**src/rtl/actuator_interlock.sv**
```systemverilog
// Safety interlock between the sequencer and the physical actuator drivers.
// Blocks conflicting requests, adds motor dead-time, times out the fill valve.
module actuator_interlock #(
  parameter int DEAD_CYCLES  = 16,
  parameter int CNT_WIDTH    = 8,
  parameter int FILL_TIMEOUT = 1000,
  parameter int TO_WIDTH     = 16
) (
  input  logic       clk,
  input  logic       rst_n,
  input  logic       ctrl_fill,
  input  logic       ctrl_release,
  input  logic       ctrl_forward,
  input  logic       ctrl_reverse,
  input  logic       fault_clr,
  output logic       drv_valve_in,
  output logic       drv_valve_out,
  output logic       drv_motor_fwd,
  output logic       drv_motor_rev,
  output logic       motor_busy,
  output logic [2:0] fault
);

  typedef enum logic [1:0] {
    M_IDLE,
    M_FWD,
    M_REV,
    M_DEAD
  } mstate_t;

  localparam logic [CNT_WIDTH-1:0] DEAD_LOAD =
    CNT_WIDTH'(DEAD_CYCLES - 1);
  localparam logic [TO_WIDTH-1:0] TO_LAST =
    TO_WIDTH'(FILL_TIMEOUT - 1);

  mstate_t              state;
  mstate_t              state_nxt;
  logic [CNT_WIDTH-1:0] cnt;
  logic [CNT_WIDTH-1:0] cnt_nxt;
  logic [TO_WIDTH-1:0]  to_cnt;
  logic                 lockout;
  logic                 want_fwd;
  logic                 want_rev;
  logic                 timeout;
  logic [2:0]           fault_set;

  assign want_fwd = ctrl_forward & ~ctrl_reverse;
  assign want_rev = ctrl_reverse & ~ctrl_forward;
  assign timeout  = drv_valve_in & (to_cnt == TO_LAST);

  assign fault_set = {
    timeout,
    ctrl_fill & ctrl_release,
    ctrl_forward & ctrl_reverse
  };

  // Motor state and dead-time counter registers.
  always_ff @(posedge clk or negedge rst_n) begin
    if (!rst_n) begin
      state <= M_IDLE;
      cnt   <= '0;
    end else begin
      state <= state_nxt;
      cnt   <= cnt_nxt;
    end
  end

  // Motor next-state: every stop or reversal passes through M_DEAD.
  always_comb begin
    state_nxt = state;
    cnt_nxt   = cnt;
    unique case (state)
      M_IDLE: begin
        if (want_fwd)      state_nxt = M_FWD;
        else if (want_rev) state_nxt = M_REV;
      end
      M_FWD: begin
        if (!want_fwd) begin
          state_nxt = M_DEAD;
          cnt_nxt   = DEAD_LOAD;
        end
      end
      M_REV: begin
        if (!want_rev) begin
          state_nxt = M_DEAD;
          cnt_nxt   = DEAD_LOAD;
        end
      end
      M_DEAD: begin
        if (cnt == '0) begin
          if (want_fwd)      state_nxt = M_FWD;
          else if (want_rev) state_nxt = M_REV;
          else               state_nxt = M_IDLE;
        end else begin
          cnt_nxt = cnt - 1'b1;
        end
      end
      default: state_nxt = M_IDLE;
    endcase
  end

  // Motor drives decode straight from the state flops.
  assign drv_motor_fwd = (state == M_FWD);
  assign drv_motor_rev = (state == M_REV);
  assign motor_busy    = (state != M_IDLE);

  // Valve drives, fill timeout, lockout and sticky faults.
  always_ff @(posedge clk or negedge rst_n) begin
    if (!rst_n) begin
      drv_valve_in  <= 1'b0;
      drv_valve_out <= 1'b0;
      to_cnt        <= '0;
      lockout       <= 1'b0;
      fault         <= '0;
    end else begin
      drv_valve_out <= ctrl_release & ~ctrl_fill;
      drv_valve_in  <= ctrl_fill & ~ctrl_release
                       & ~lockout & ~timeout;
      to_cnt        <= drv_valve_in ? to_cnt + 1'b1 : '0;
      if (!ctrl_fill)   lockout <= 1'b0;
      else if (timeout) lockout <= 1'b1;
      fault <= (fault & ~{3{fault_clr}}) | fault_set;
    end
  end

endmodule

```
**config.mk**
```make
export PLATFORM = ihp-sg13g2
export DESIGN_NAME = actuator_interlock
export DESIGN_NICKNAME = d
export VERILOG_FILES = /design/src/rtl/actuator_interlock.sv
export SDC_FILE = /design/constraint.sdc
export NUM_CORES = 1
export LEC_CHECK = 0
export BUFFER_PORTS_ARGS = -buffer_cell sg13g2_buf_2
export CORE_MARGIN = 24
export CORE_UTILIZATION = 45
export CTS_CLUSTER_SIZE = 6
export DETAILED_ROUTE_END_ITERATION = 6
export PLACE_DENSITY = 0.74
export SKIP_LAST_GASP = 1
export SLEW_MARGIN = 20
export SYNTH_ARGS = -nofsm -noshare
export SYNTH_HDL_FRONTEND = slang
export SYNTH_SLANG_ARGS = --single-unit
```
**constraint.sdc**
```tcl
create_clock -name clk -period 1.35 [get_ports clk]
set_input_delay 0.135 -clock clk [delete_from_list [all_inputs] [get_ports clk]]
set_output_delay 0.135 -clock clk [all_outputs]
set_load 0.01 [all_outputs]
```
==> impl_metrics.ini, run 1 <==
[status]
status = complete, no violations

[synthesis]
synth_nets = 181
synthCells = 174
yosys-top-cells-area = dfrbpq_1 54%, and2_1 5.6%, o21ai_1 4.0%
synth.avg_cell_area_sq_um = 16.7
ys_types = 25
yosysTopAreaCell = dfrbpq_1
synth.cell_area_sq_um = 2910
synth-warning-count = 1
synth_seq_area_share = 0.538
ys_ff_latch = 32
synth.top_cell.area_share = 0.538

[die]
io_pins = 15
tap_cells = 0
die_w_um = 128
die_area_sq_um = 16500
coreArea_sq_um = 6060
die_h_um = 128
initial_utilization = 0.481
rows = 20

[worst_setup_path]
cp.arrival_ns = 1.23
critPathCaptureType = flop
path_max_fanout = 6
reg2regPathDepth = 5
regToRegSetupSlack_ns = 0.21
worstPathRequired_ns = 1.45
cp-start-kind = flop
cp-endpoint = lockout
crit_start = to_cnt[6]
worstSetupPathType = reg -> reg
worstReg2RegStart = to_cnt[6]
rr_endpoint = lockout

[sta]
relSlewSlack = 0.851
tns_ns = 0
finalCriticalPeriod_ns = 1.14
drv_fanout = 0
fin_hold_ws_ns = 0.0397
worst_clock_skew_ns = 0.00307
timing.fmax_ghz = 0.879
rsz0062_at_grt = no
tightest_slew_ns = 0.374
final-hold-violation-count = 0
finalSetupViolCount = 0
fin_crit_sh = 0.843
slew_violations = 0

[global_routing]
antenna_found_initial = 0
globalRoute.totalOverflow = 0
grt_pass1_wl_um = 7680
grt_pass1_vias = 1309
grt_start_max_net_pins = 9
grt_use_total = 0.0432

[detailed_routing]
postRouteWirelength_um = 4630
vias_per_cell = 6.30
routed-wl-metal3_um = 1870
route.detailed.drc = 0
route.vias.total = 1278
drt-pass1-iter-count = 4
drtAntennaViolNets = 0
top_layer = Metal4
wl_metal4_um = 81
drt_iter0_markers = 72
wirelength_metal2_um = 2680
drt-wirelength-per-cell_um = 22.8

[cells_and_area]
final_common_cell = dfrbpq_1
drive_above_1_share = 0.123
antenna_cells = 0
fin_area_sq_um = 3210
most-common-layout-cells = 32 x dfrbpq_1, 18 x and2_1, 15 x inv_1
final_nets = 212
area_delta_synth_final_pct = 10.3

[clocking]
cts-resized-gates = 0
cts_hold_buf = 0
cts_setup_buffers = 0
cts.clk_slew.worst_paths_ns = 0.04
htreeDepth = 3
cts_sinks = 32
root_buffer = buf_4
clk_latency_ns = 0.22
cts_tree = done
cts_buffers = 9
cts_buffer_depth = 2

[hold_path]
hold_path.class = in -> reg

[power]
leakage_nw = 194
power_density_nw_per_um2 = 554
peakVddDrop_v = 0.00281
power_mw = 1.78

[placed_design]
hpwl_um = 3430
place_area_sq_um = 3080
portBuffers = 14
routabilityCongestion = 0.463

[run]
cap_violations = 0
[worst min-delay path by stage]
stage	startpoint	end	slack, ns	depth (start not counted)
after global routing	ctrl_fill	drv_valve_out	0.03	2
final	ctrl_fill	drv_valve_out	0.04	2
after floorplan	ctrl_fill	drv_valve_out	0.19	1
after detailed placement	ctrl_fill	drv_valve_out	0.27	2
after global placement	ctrl_fill	drv_valve_out	0.27	2
after CTS	ctrl_fill	drv_valve_out	0.04	2
[where the power goes]
part | internal (mW) | switching (mW) | total, mW
sequential | 1.27 | 0.00509 | 1.28
clock | 0.243 | 0.212 | 0.455
combinational | 0.0181 | 0.0298 | 0.0479
[state kept, by name (all words and copies together), names as in the netlist]
register,cells
to_cnt,16
drv_valve_out,1
cnt,8
state,2
lockout,1
fault,3
drv_valve_in,1
[synthesized netlist by cell type]
cell type / n
nand4_1: 5
a21oi_1: 10
and4_1: 1
nand2_1: 12
nand3b_1: 1
nor2_1: 7
nor3_1: 8
buf_2: 1
a22oi_1: 3
nand2b_1: 5
or3_1: 1
xnor2_1: 8
buf_1: 3
nor2b_1: 4
dfrbpq_1: 32
inv_1: 15
o21ai_1: 13
nand3_1: 8
or2_1: 3
xor2_1: 6
nor4_2: 2
mux2_1: 1
nor4_1: 6
a21o_1: 1
and2_1: 18
[through the flow]
stage / utilization / setup slack, ns / cells
final: 0.530 / 0.213 / 203
after global routing: 0.530 / 0.117 / 203
after CTS: 0.530 / 0.222 / 203
after detailed placement: 0.509 / 0.244 / 194
after global placement: 0.509 / 0.250 / 194
after floorplan: - / 0.325 / 174
[kinds of logic (layout without fill, tap and decap cells)]
logic type | after synthesis | in the layout | synth area share
DFF | 32 | 32 | 0.538
buffers and inverters | 19 | 48 | 0.0386
AOI/OAI and AO/OA | 27 | 27 | 0.0871
xor gates and xnor gates | 14 | 14 | 0.0697
and+or+nand+nor | 81 | 81 | 0.260
muxes | 1 | 1 | 0.00623
[layout make-up]
cell class	count	area, sq um
fillers	336	2850
flip-flops and latches	32	1570
multi-input cells	123	1230
repair buffers	24	200
clock buffers	9	131
inverters	15	81.6
[worst max-delay path, stage by stage, from the launching register on]
cell	delay, ns
dfrbpq_1	0.22
nand4_1	0.11
buf_1	0.16
nor4_2	0.16
nand4_1	0.24
a21oi_1	0.12
[metal layers]
layer	vias up	global-route usage
Metal5	-	0
Metal4	0	0
Metal3	20	0.0630
Metal2	577	0.116
Metal1	681	-
Power figures use the tool's default switching activity.
==> run 2, diff against run 1 <==
--- a/config.mk
+++ b/config.mk
@@ -5,6 +5,7 @@
 export SDC_FILE = /design/constraint.sdc
 export NUM_CORES = 1
 export LEC_CHECK = 0
+export ABC_AREA = 1
 export BUFFER_PORTS_ARGS = -buffer_cell sg13g2_buf_2
 export CORE_MARGIN = 24
 export CORE_UTILIZATION = 45
==> constraint.sdc (replaced) <==
create_clock -name clk -period 1.15 [get_ports clk]
set_input_delay 0.115 -clock clk [delete_from_list [all_inputs] [get_ports clk]]
set_output_delay 0.115 -clock clk [all_outputs]
set_load 0.01 [all_outputs]
==> run 2 against run 1 <==
The run now ends with setup timing unresolved. Final area is 2.1% higher. Combinational power grew to 11 times the previous value. Fmax down 2.7%. Sequential power rose by 29%. Synthesized cell count rose by 2.9%. Core utilization up 5.7 points. Critical path depth is 3 higher. Sequential cell count stayed put. Clock skew increased by 0.00066 ns. Sequential share of layout area is 0.86 points lower. Setup slack worse by 0.23 ns. Global-route usage hardly changed. Critical path type unchanged.
==> impl_metrics.ini, run 2 <==
[cells_and_area]
fin_cells = 228
antenna_cells = 0
most-common-layout-cells = 30 x nor2_1, 29 x dfrbpq_1, 28 x inv_1
final_common_cell = nor2_1
final_nets = 237
area_delta_synth_final_pct = 20.2
fill_cells = 295
top_register = to_cnt
largest_reg_flops = 16
top_regs = to_cnt: 16 flops, cnt: 8 flops, fault: 3 flops
drive_above_1_share = 0.250

[detailed_routing]
vias_per_cell = 5.87
drtAntennaViolNets = 0
drt-wirelength-per-cell_um = 20.9
drt_iter0_markers = 81
drt-pass1-iter-count = 4
route.vias.total = 1338
postRouteWirelength_um = 4750
routed-wl-metal3_um = 1940
route.detailed.drc = 0
wirelength_metal2_um = 2620
wl_metal4_um = 179

[power]
power_density_nw_per_um2 = 822
leakage_nw = 160
peakVddDrop_v = 0.00980

[worst_setup_path]
worstReg2RegStart = to_cnt[2]
critPathCaptureType = flop
reg2regPathDepth = 8
critical-path-max-stage-delay_ns = 0.20
cp-start-kind = flop
critical_path_buf_inv_count = 2
cp_top_family = simple AND/OR/NAND/NOR gates
cp_slowest_cell = dfrbpq_1
rr_endpoint = to_cnt[15]
worstPathRequired_ns = 1.25
cp.arrival_ns = 1.27
cp_cell_sequence = inv_2 > nor3_2 > nand4_1 > nor3_2 > buf_2 > nand4_1 > nand2_2 > a21oi_1
worstSetupPathType = reg -> reg
regToRegSetupSlack_ns = -0.02
path_max_fanout = 3

[sta]
worst_slack_ns = -0.0189
timing.fmax_ghz = 0.856
slew_violations = 0
finalCriticalPeriod_ns = 1.17
tns_ns = -0.0189
relSlewSlack = 0.908
worst_clock_skew_ns = 0.00374
fin_crit_sh = 1.02
finalSetupViolCount = 1
final-hold-violation-count = 0
drv_fanout = 0
tightest_slew_ns = 0.231
rsz0062_at_grt = yes

[hold_path]
hold_depth = 2
holdPathEnd = drv_valve_out
hold_path.class = in -> reg
worstHoldStart = ctrl_fill

[placed_design]
hpwl_um = 3470
post-place-cells = 207
routabilityCongestion = 0.496
portBuffers = 14

[synthesis]
yosys-top-cells-area = dfrbpq_1 57%, nor2_1 9.3%, inv_1 6.2%
synthCells = 179
synth.top_cell.area_share = 0.574
synth-warning-count = 1
yosysTopAreaCell = dfrbpq_1
synth.cell_area_sq_um = 2730
ys_ff_latch = 32
synth_most_common_cell = nor2_1
synth_nets = 186
synth_seq_area_share = 0.574
synth_flop_cell = dfrbpq_1
ys_types = 19
synth.avg_cell_area_sq_um = 15.3
synth_commonest_cells = 35 x nor2_1, 32 x dfrbpq_1, 31 x inv_1

[global_routing]
antenna_found_initial = 0
grt_pass1_vias = 1338
grt_pass1_wl_um = 7600
grt_use_total = 0.0431
grt_start_max_net_pins = 9
globalRoute.totalOverflow = 0

[die]
initial_utilization = 0.489
rows = 19
coreArea_sq_um = 5580
die_w_um = 126
die_area_sq_um = 15900
die_h_um = 126
io_pins = 15
tap_cells = 0

[status]
violations = setup timing
status = finished, violations left

[clocking]
root_buffer = buf_4
htreeDepth = 3
cts.clk_slew.worst_paths_ns = 0.04
cts_buffers = 9
clk_latency_ns = 0.22
cts_tree = done
cts_buffer_depth = 2
cts_hold_buf = 0
cts_sinks = 32

[run]
cap_violations = 0
[run 2: per-layer routing]
layer   GRT usage  vias to the layer above  share of wire
Metal5          0                        -         0.0025
Metal4          0                        4          0.038
Metal3     0.0629                       42           0.41
Metal2      0.116                      597           0.55
Metal1          -                      695              -
[run 2: worst max path at each step]
stage	from	end	slack (ns)	cells after the start
2_1_floorplan	cnt[0]	state[1]	-0.05	8
3_3_place_gp	cnt[1]	cnt[4]	0.02	8
3_5_place_dp	cnt[1]	cnt[1]	-0.04	9
4_1_cts	to_cnt[0]	to_cnt[15]	0.001	8
5_1_grt	to_cnt[2]	to_cnt[15]	-0.13	8
6_report	to_cnt[2]	to_cnt[15]	-0.02	8
[run 2: report_power, final]
group | internal, mW | switching [mW]
registers | 1.61 | 0.0365
clock network | 0.285 | 0.244
logic | 0.214 | 0.308
[run 2: area by class of cell]
| cell class | count | area [sq um] | area share |
|---|---|---|---|
| inverters | 31 | 174 | 0.0531 |
| clock buffers | 9 | 131 | 0.0398 |
| repair buffers | 41 | 348 | 0.106 |
| flip-flops and latches | 32 | 1570 | 0.479 |
| multi-input cells | 115 | 1060 | 0.322 |
[run 2: cell families (layout without fill, tap and decap cells)]
| logic type | after synthesis | in the layout | share of synthesized area |
|---|---|---|---|
| XOR/XNOR | 1 | 1 | 0.00532 |
| flip-flops | 32 | 32 | 0.574 |
| AND/OR/NAND/NOR | 94 | 94 | 0.287 |
| buffers and inverters | 32 | 81 | 0.0645 |
| AO/OA/AOI/OAI | 20 | 20 | 0.0691 |
[run 2: metrics by stage]
step	utilization	area [sq um]	power (mW)	worst slack, ns	hold slack [ns]
final	0.588	3280	2.70	-0.0189	0.0177
after global placement	0.531	2960	2.07	0.0250	0.242
after detailed placement	0.531	2960	2.10	-0.0369	0.246
after global routing	0.588	3280	2.82	-0.125	0.0122
after CTS	0.560	3130	2.63	0.00131	0.0100
after floorplan	-	2730	1.92	-0.0497	0.171
[run 2: repair_timing]
action	CTS	global route
setup buffers	2	10
setup endpoints to repair	9	15
pin swaps	4	12
endpoints found under the hold margin	0	0
cloned	0	0
gates resized for setup	6	22
[run 2: worst register-to-register path, stage by stage, from the launching register on]
cell,delay (ns)
dfrbpq_1,0.20
inv_2,0.05
nor3_2,0.13
nand4_1,0.18
nor3_2,0.11
buf_2,0.11
nand4_1,0.14
nand2_2,0.08
a21oi_1,0.07
==> run 3, diff against run 2 <==
--- a/config.mk
+++ b/config.mk
@@ -7,11 +7,12 @@
 export LEC_CHECK = 0
 export ABC_AREA = 1
 export BUFFER_PORTS_ARGS = -buffer_cell sg13g2_buf_2
-export CORE_MARGIN = 24
+export CORE_MARGIN = 25
 export CORE_UTILIZATION = 45
 export CTS_CLUSTER_SIZE = 6
 export DETAILED_ROUTE_END_ITERATION = 6
 export PLACE_DENSITY = 0.74
+export REMOVE_ABC_BUFFERS = 1
 export SKIP_LAST_GASP = 1
 export SLEW_MARGIN = 20
 export SYNTH_ARGS = -nofsm -noshare
==> run 3 against run 2 <==
The run still ends with setup timing unresolved. Total power is 0.39% higher. Largest cell class unchanged. Setup slack worse by 0.012 ns. Combinational power is 2% higher. Clock skew hardly changed. Critical path type unchanged.
==> impl_metrics.ini, run 3 (synthesis results as in run 2) <==
[status]
status = finished, violations left
violations = setup timing

[die]
io_pins = 15
coreArea_sq_um = 5840
tap_cells = 0
die_h_um = 128
die_area_sq_um = 16400
die_w_um = 128
rows = 20
initial_utilization = 0.467

[clocking]
root_buffer = buf_4
htreeDepth = 3
cts_sinks = 32
cts_buffer_depth = 2
cts_tree = done
cts.clk_slew.worst_paths_ns = 0.04
clk_latency_ns = 0.21
cts_buffers = 9

[placed_design]
portBuffers = 14
hpwl_um = 3190
routabilityCongestion = 0.477

[run]
cap_violations = 0

[power]
leakage_nw = 172
power_density_nw_per_um2 = 826
peakVddDrop_v = 0.0122

[sta]
fin_crit_sh = 1.03
worst_clock_skew_ns = 0.00365
worst_slack_ns = -0.0306
final-hold-violation-count = 0
fin_hold_ws_ns = 0.0252
finalCriticalPeriod_ns = 1.18
timing.fmax_ghz = 0.847
tns_ns = -0.0845
rsz0062_at_grt = yes
tightest_slew_ns = 0.225
finalSetupViolCount = 5
slew_violations = 0
drv_fanout = 0
relSlewSlack = 0.910

[hold_path]
hold_depth = 2
hold_path.class = in -> reg
worstHoldStart = ctrl_fill
holdPathEnd = drv_valve_out

[worst_setup_path]
cp-start-kind = flop
path_max_fanout = 4
cp_slowest_cell = dfrbpq_2
worstPathRequired_ns = 1.24
cp.arrival_ns = 1.27
cp_cell_sequence = nor3_2 > nand3_1 > nor2_2 > buf_2 > nand4_1 > nand2_2 > inv_4 > o21ai_1 > a21oi_1
worstSetupPathType = reg -> reg
reg2regPathDepth = 9
rr_endpoint = cnt[3]
critPathCaptureType = flop
regToRegSetupSlack_ns = -0.03
worstReg2RegStart = cnt[2]
critical-path-max-stage-delay_ns = 0.19

[detailed_routing]
postRouteWirelength_um = 4360
drt-pass1-iter-count = 4
wl_metal4_um = 63
route.detailed.drc = 0
drtAntennaViolNets = 0
drt-wirelength-per-cell_um = 18.9
route.vias.total = 1271
drt_iter0_markers = 78
wirelength_metal2_um = 2440
vias_per_cell = 5.50
routed-wl-metal3_um = 1850

[cells_and_area]
final_nets = 240
fill_cells = 330
most-common-layout-cells = 33 x nor2_1, 29 x inv_1, 26 x dfrbpq_1
largest_reg_flops = 16
final_common_cell = nor2_1
drive_above_1_share = 0.221
area_delta_synth_final_pct = 20.1
top_regs = to_cnt: 16 flops, cnt: 8 flops, fault: 3 flops
antenna_cells = 0
top_register = to_cnt

[global_routing]
grt_pass1_vias = 1297
grt_pass1_wl_um = 7060
globalRoute.totalOverflow = 0
grt_use_total = 0.0393
antenna_found_initial = 0
grt_start_max_net_pins = 9
==> run 3: metrics by stage <==
| step | area, sq um | util | setup WS [ns] | power (mW) | instances |
|---|---|---|---|---|---|
| global placement | 2980 | 0.511 | 0.0267 | 2.08 | 210 |
| detailed placement | 2980 | 0.511 | -0.0207 | 2.09 | 210 |
| CTS | 3180 | 0.543 | 0.00547 | 2.63 | 226 |
| floorplan | 2720 | - | -0.0497 | 1.92 | 178 |
| finish | 3280 | 0.561 | -0.0306 | 2.71 | 231 |
| global route | 3280 | 0.561 | -0.133 | 2.84 | 231 |
==> run 3: worst max-delay path by stage <==
stage	from	to	slack (ns)	cells after the start
final	cnt[2]	cnt[3]	-0.03	9
after global routing	cnt[2]	cnt[3]	-0.13	9
after CTS	to_cnt[1]	to_cnt[9]	0.005	11
after detailed placement	to_cnt[0]	to_cnt[9]	-0.02	11
after global placement	to_cnt[0]	to_cnt[9]	0.03	11
after floorplan	cnt[0]	state[1]	-0.05	8
==> run 3: critical path: cells and delay by family (launching register included) <==
kind / cells / cell delay, ns
DFF: 1 / 0.19
buffers and inverters: 2 / 0.14
AOI/OAI and AO/OA: 2 / 0.16
and+or+nand+nor: 5 / 0.56
==> run 3: repair_timing <==
action	4_1_cts	5_1_grt
hold buffers	0	0
resized for setup	5	19
setup buffers	7	7
endpoints found under the setup margin	3	14
pin swaps	3	8
gates cloned	0	0
==> run 3: power breakdown <==
| part | switching (mW) | internal (mW) |
|---|---|---|
| Clock | 0.242 | 0.285 |
| Combinational | 0.308 | 0.223 |
| Sequential | 0.0373 | 1.61 |
==> run 3: cell type report <==
cell class,instances,area [sq um],share of cell area
multi-input combinational,115,1030,0.313
clock buffer,9,131,0.0398
sequential,32,1580,0.481
inverter,31,176,0.0537
timing repair buffer,44,368,0.112
==> run 3: layer usage <==
metal	GRT usage	share of wire
Metal2	0.0999	0.56
Metal3	0.0616	0.42
Metal4	0	0.014
Metal5	0	0.0016
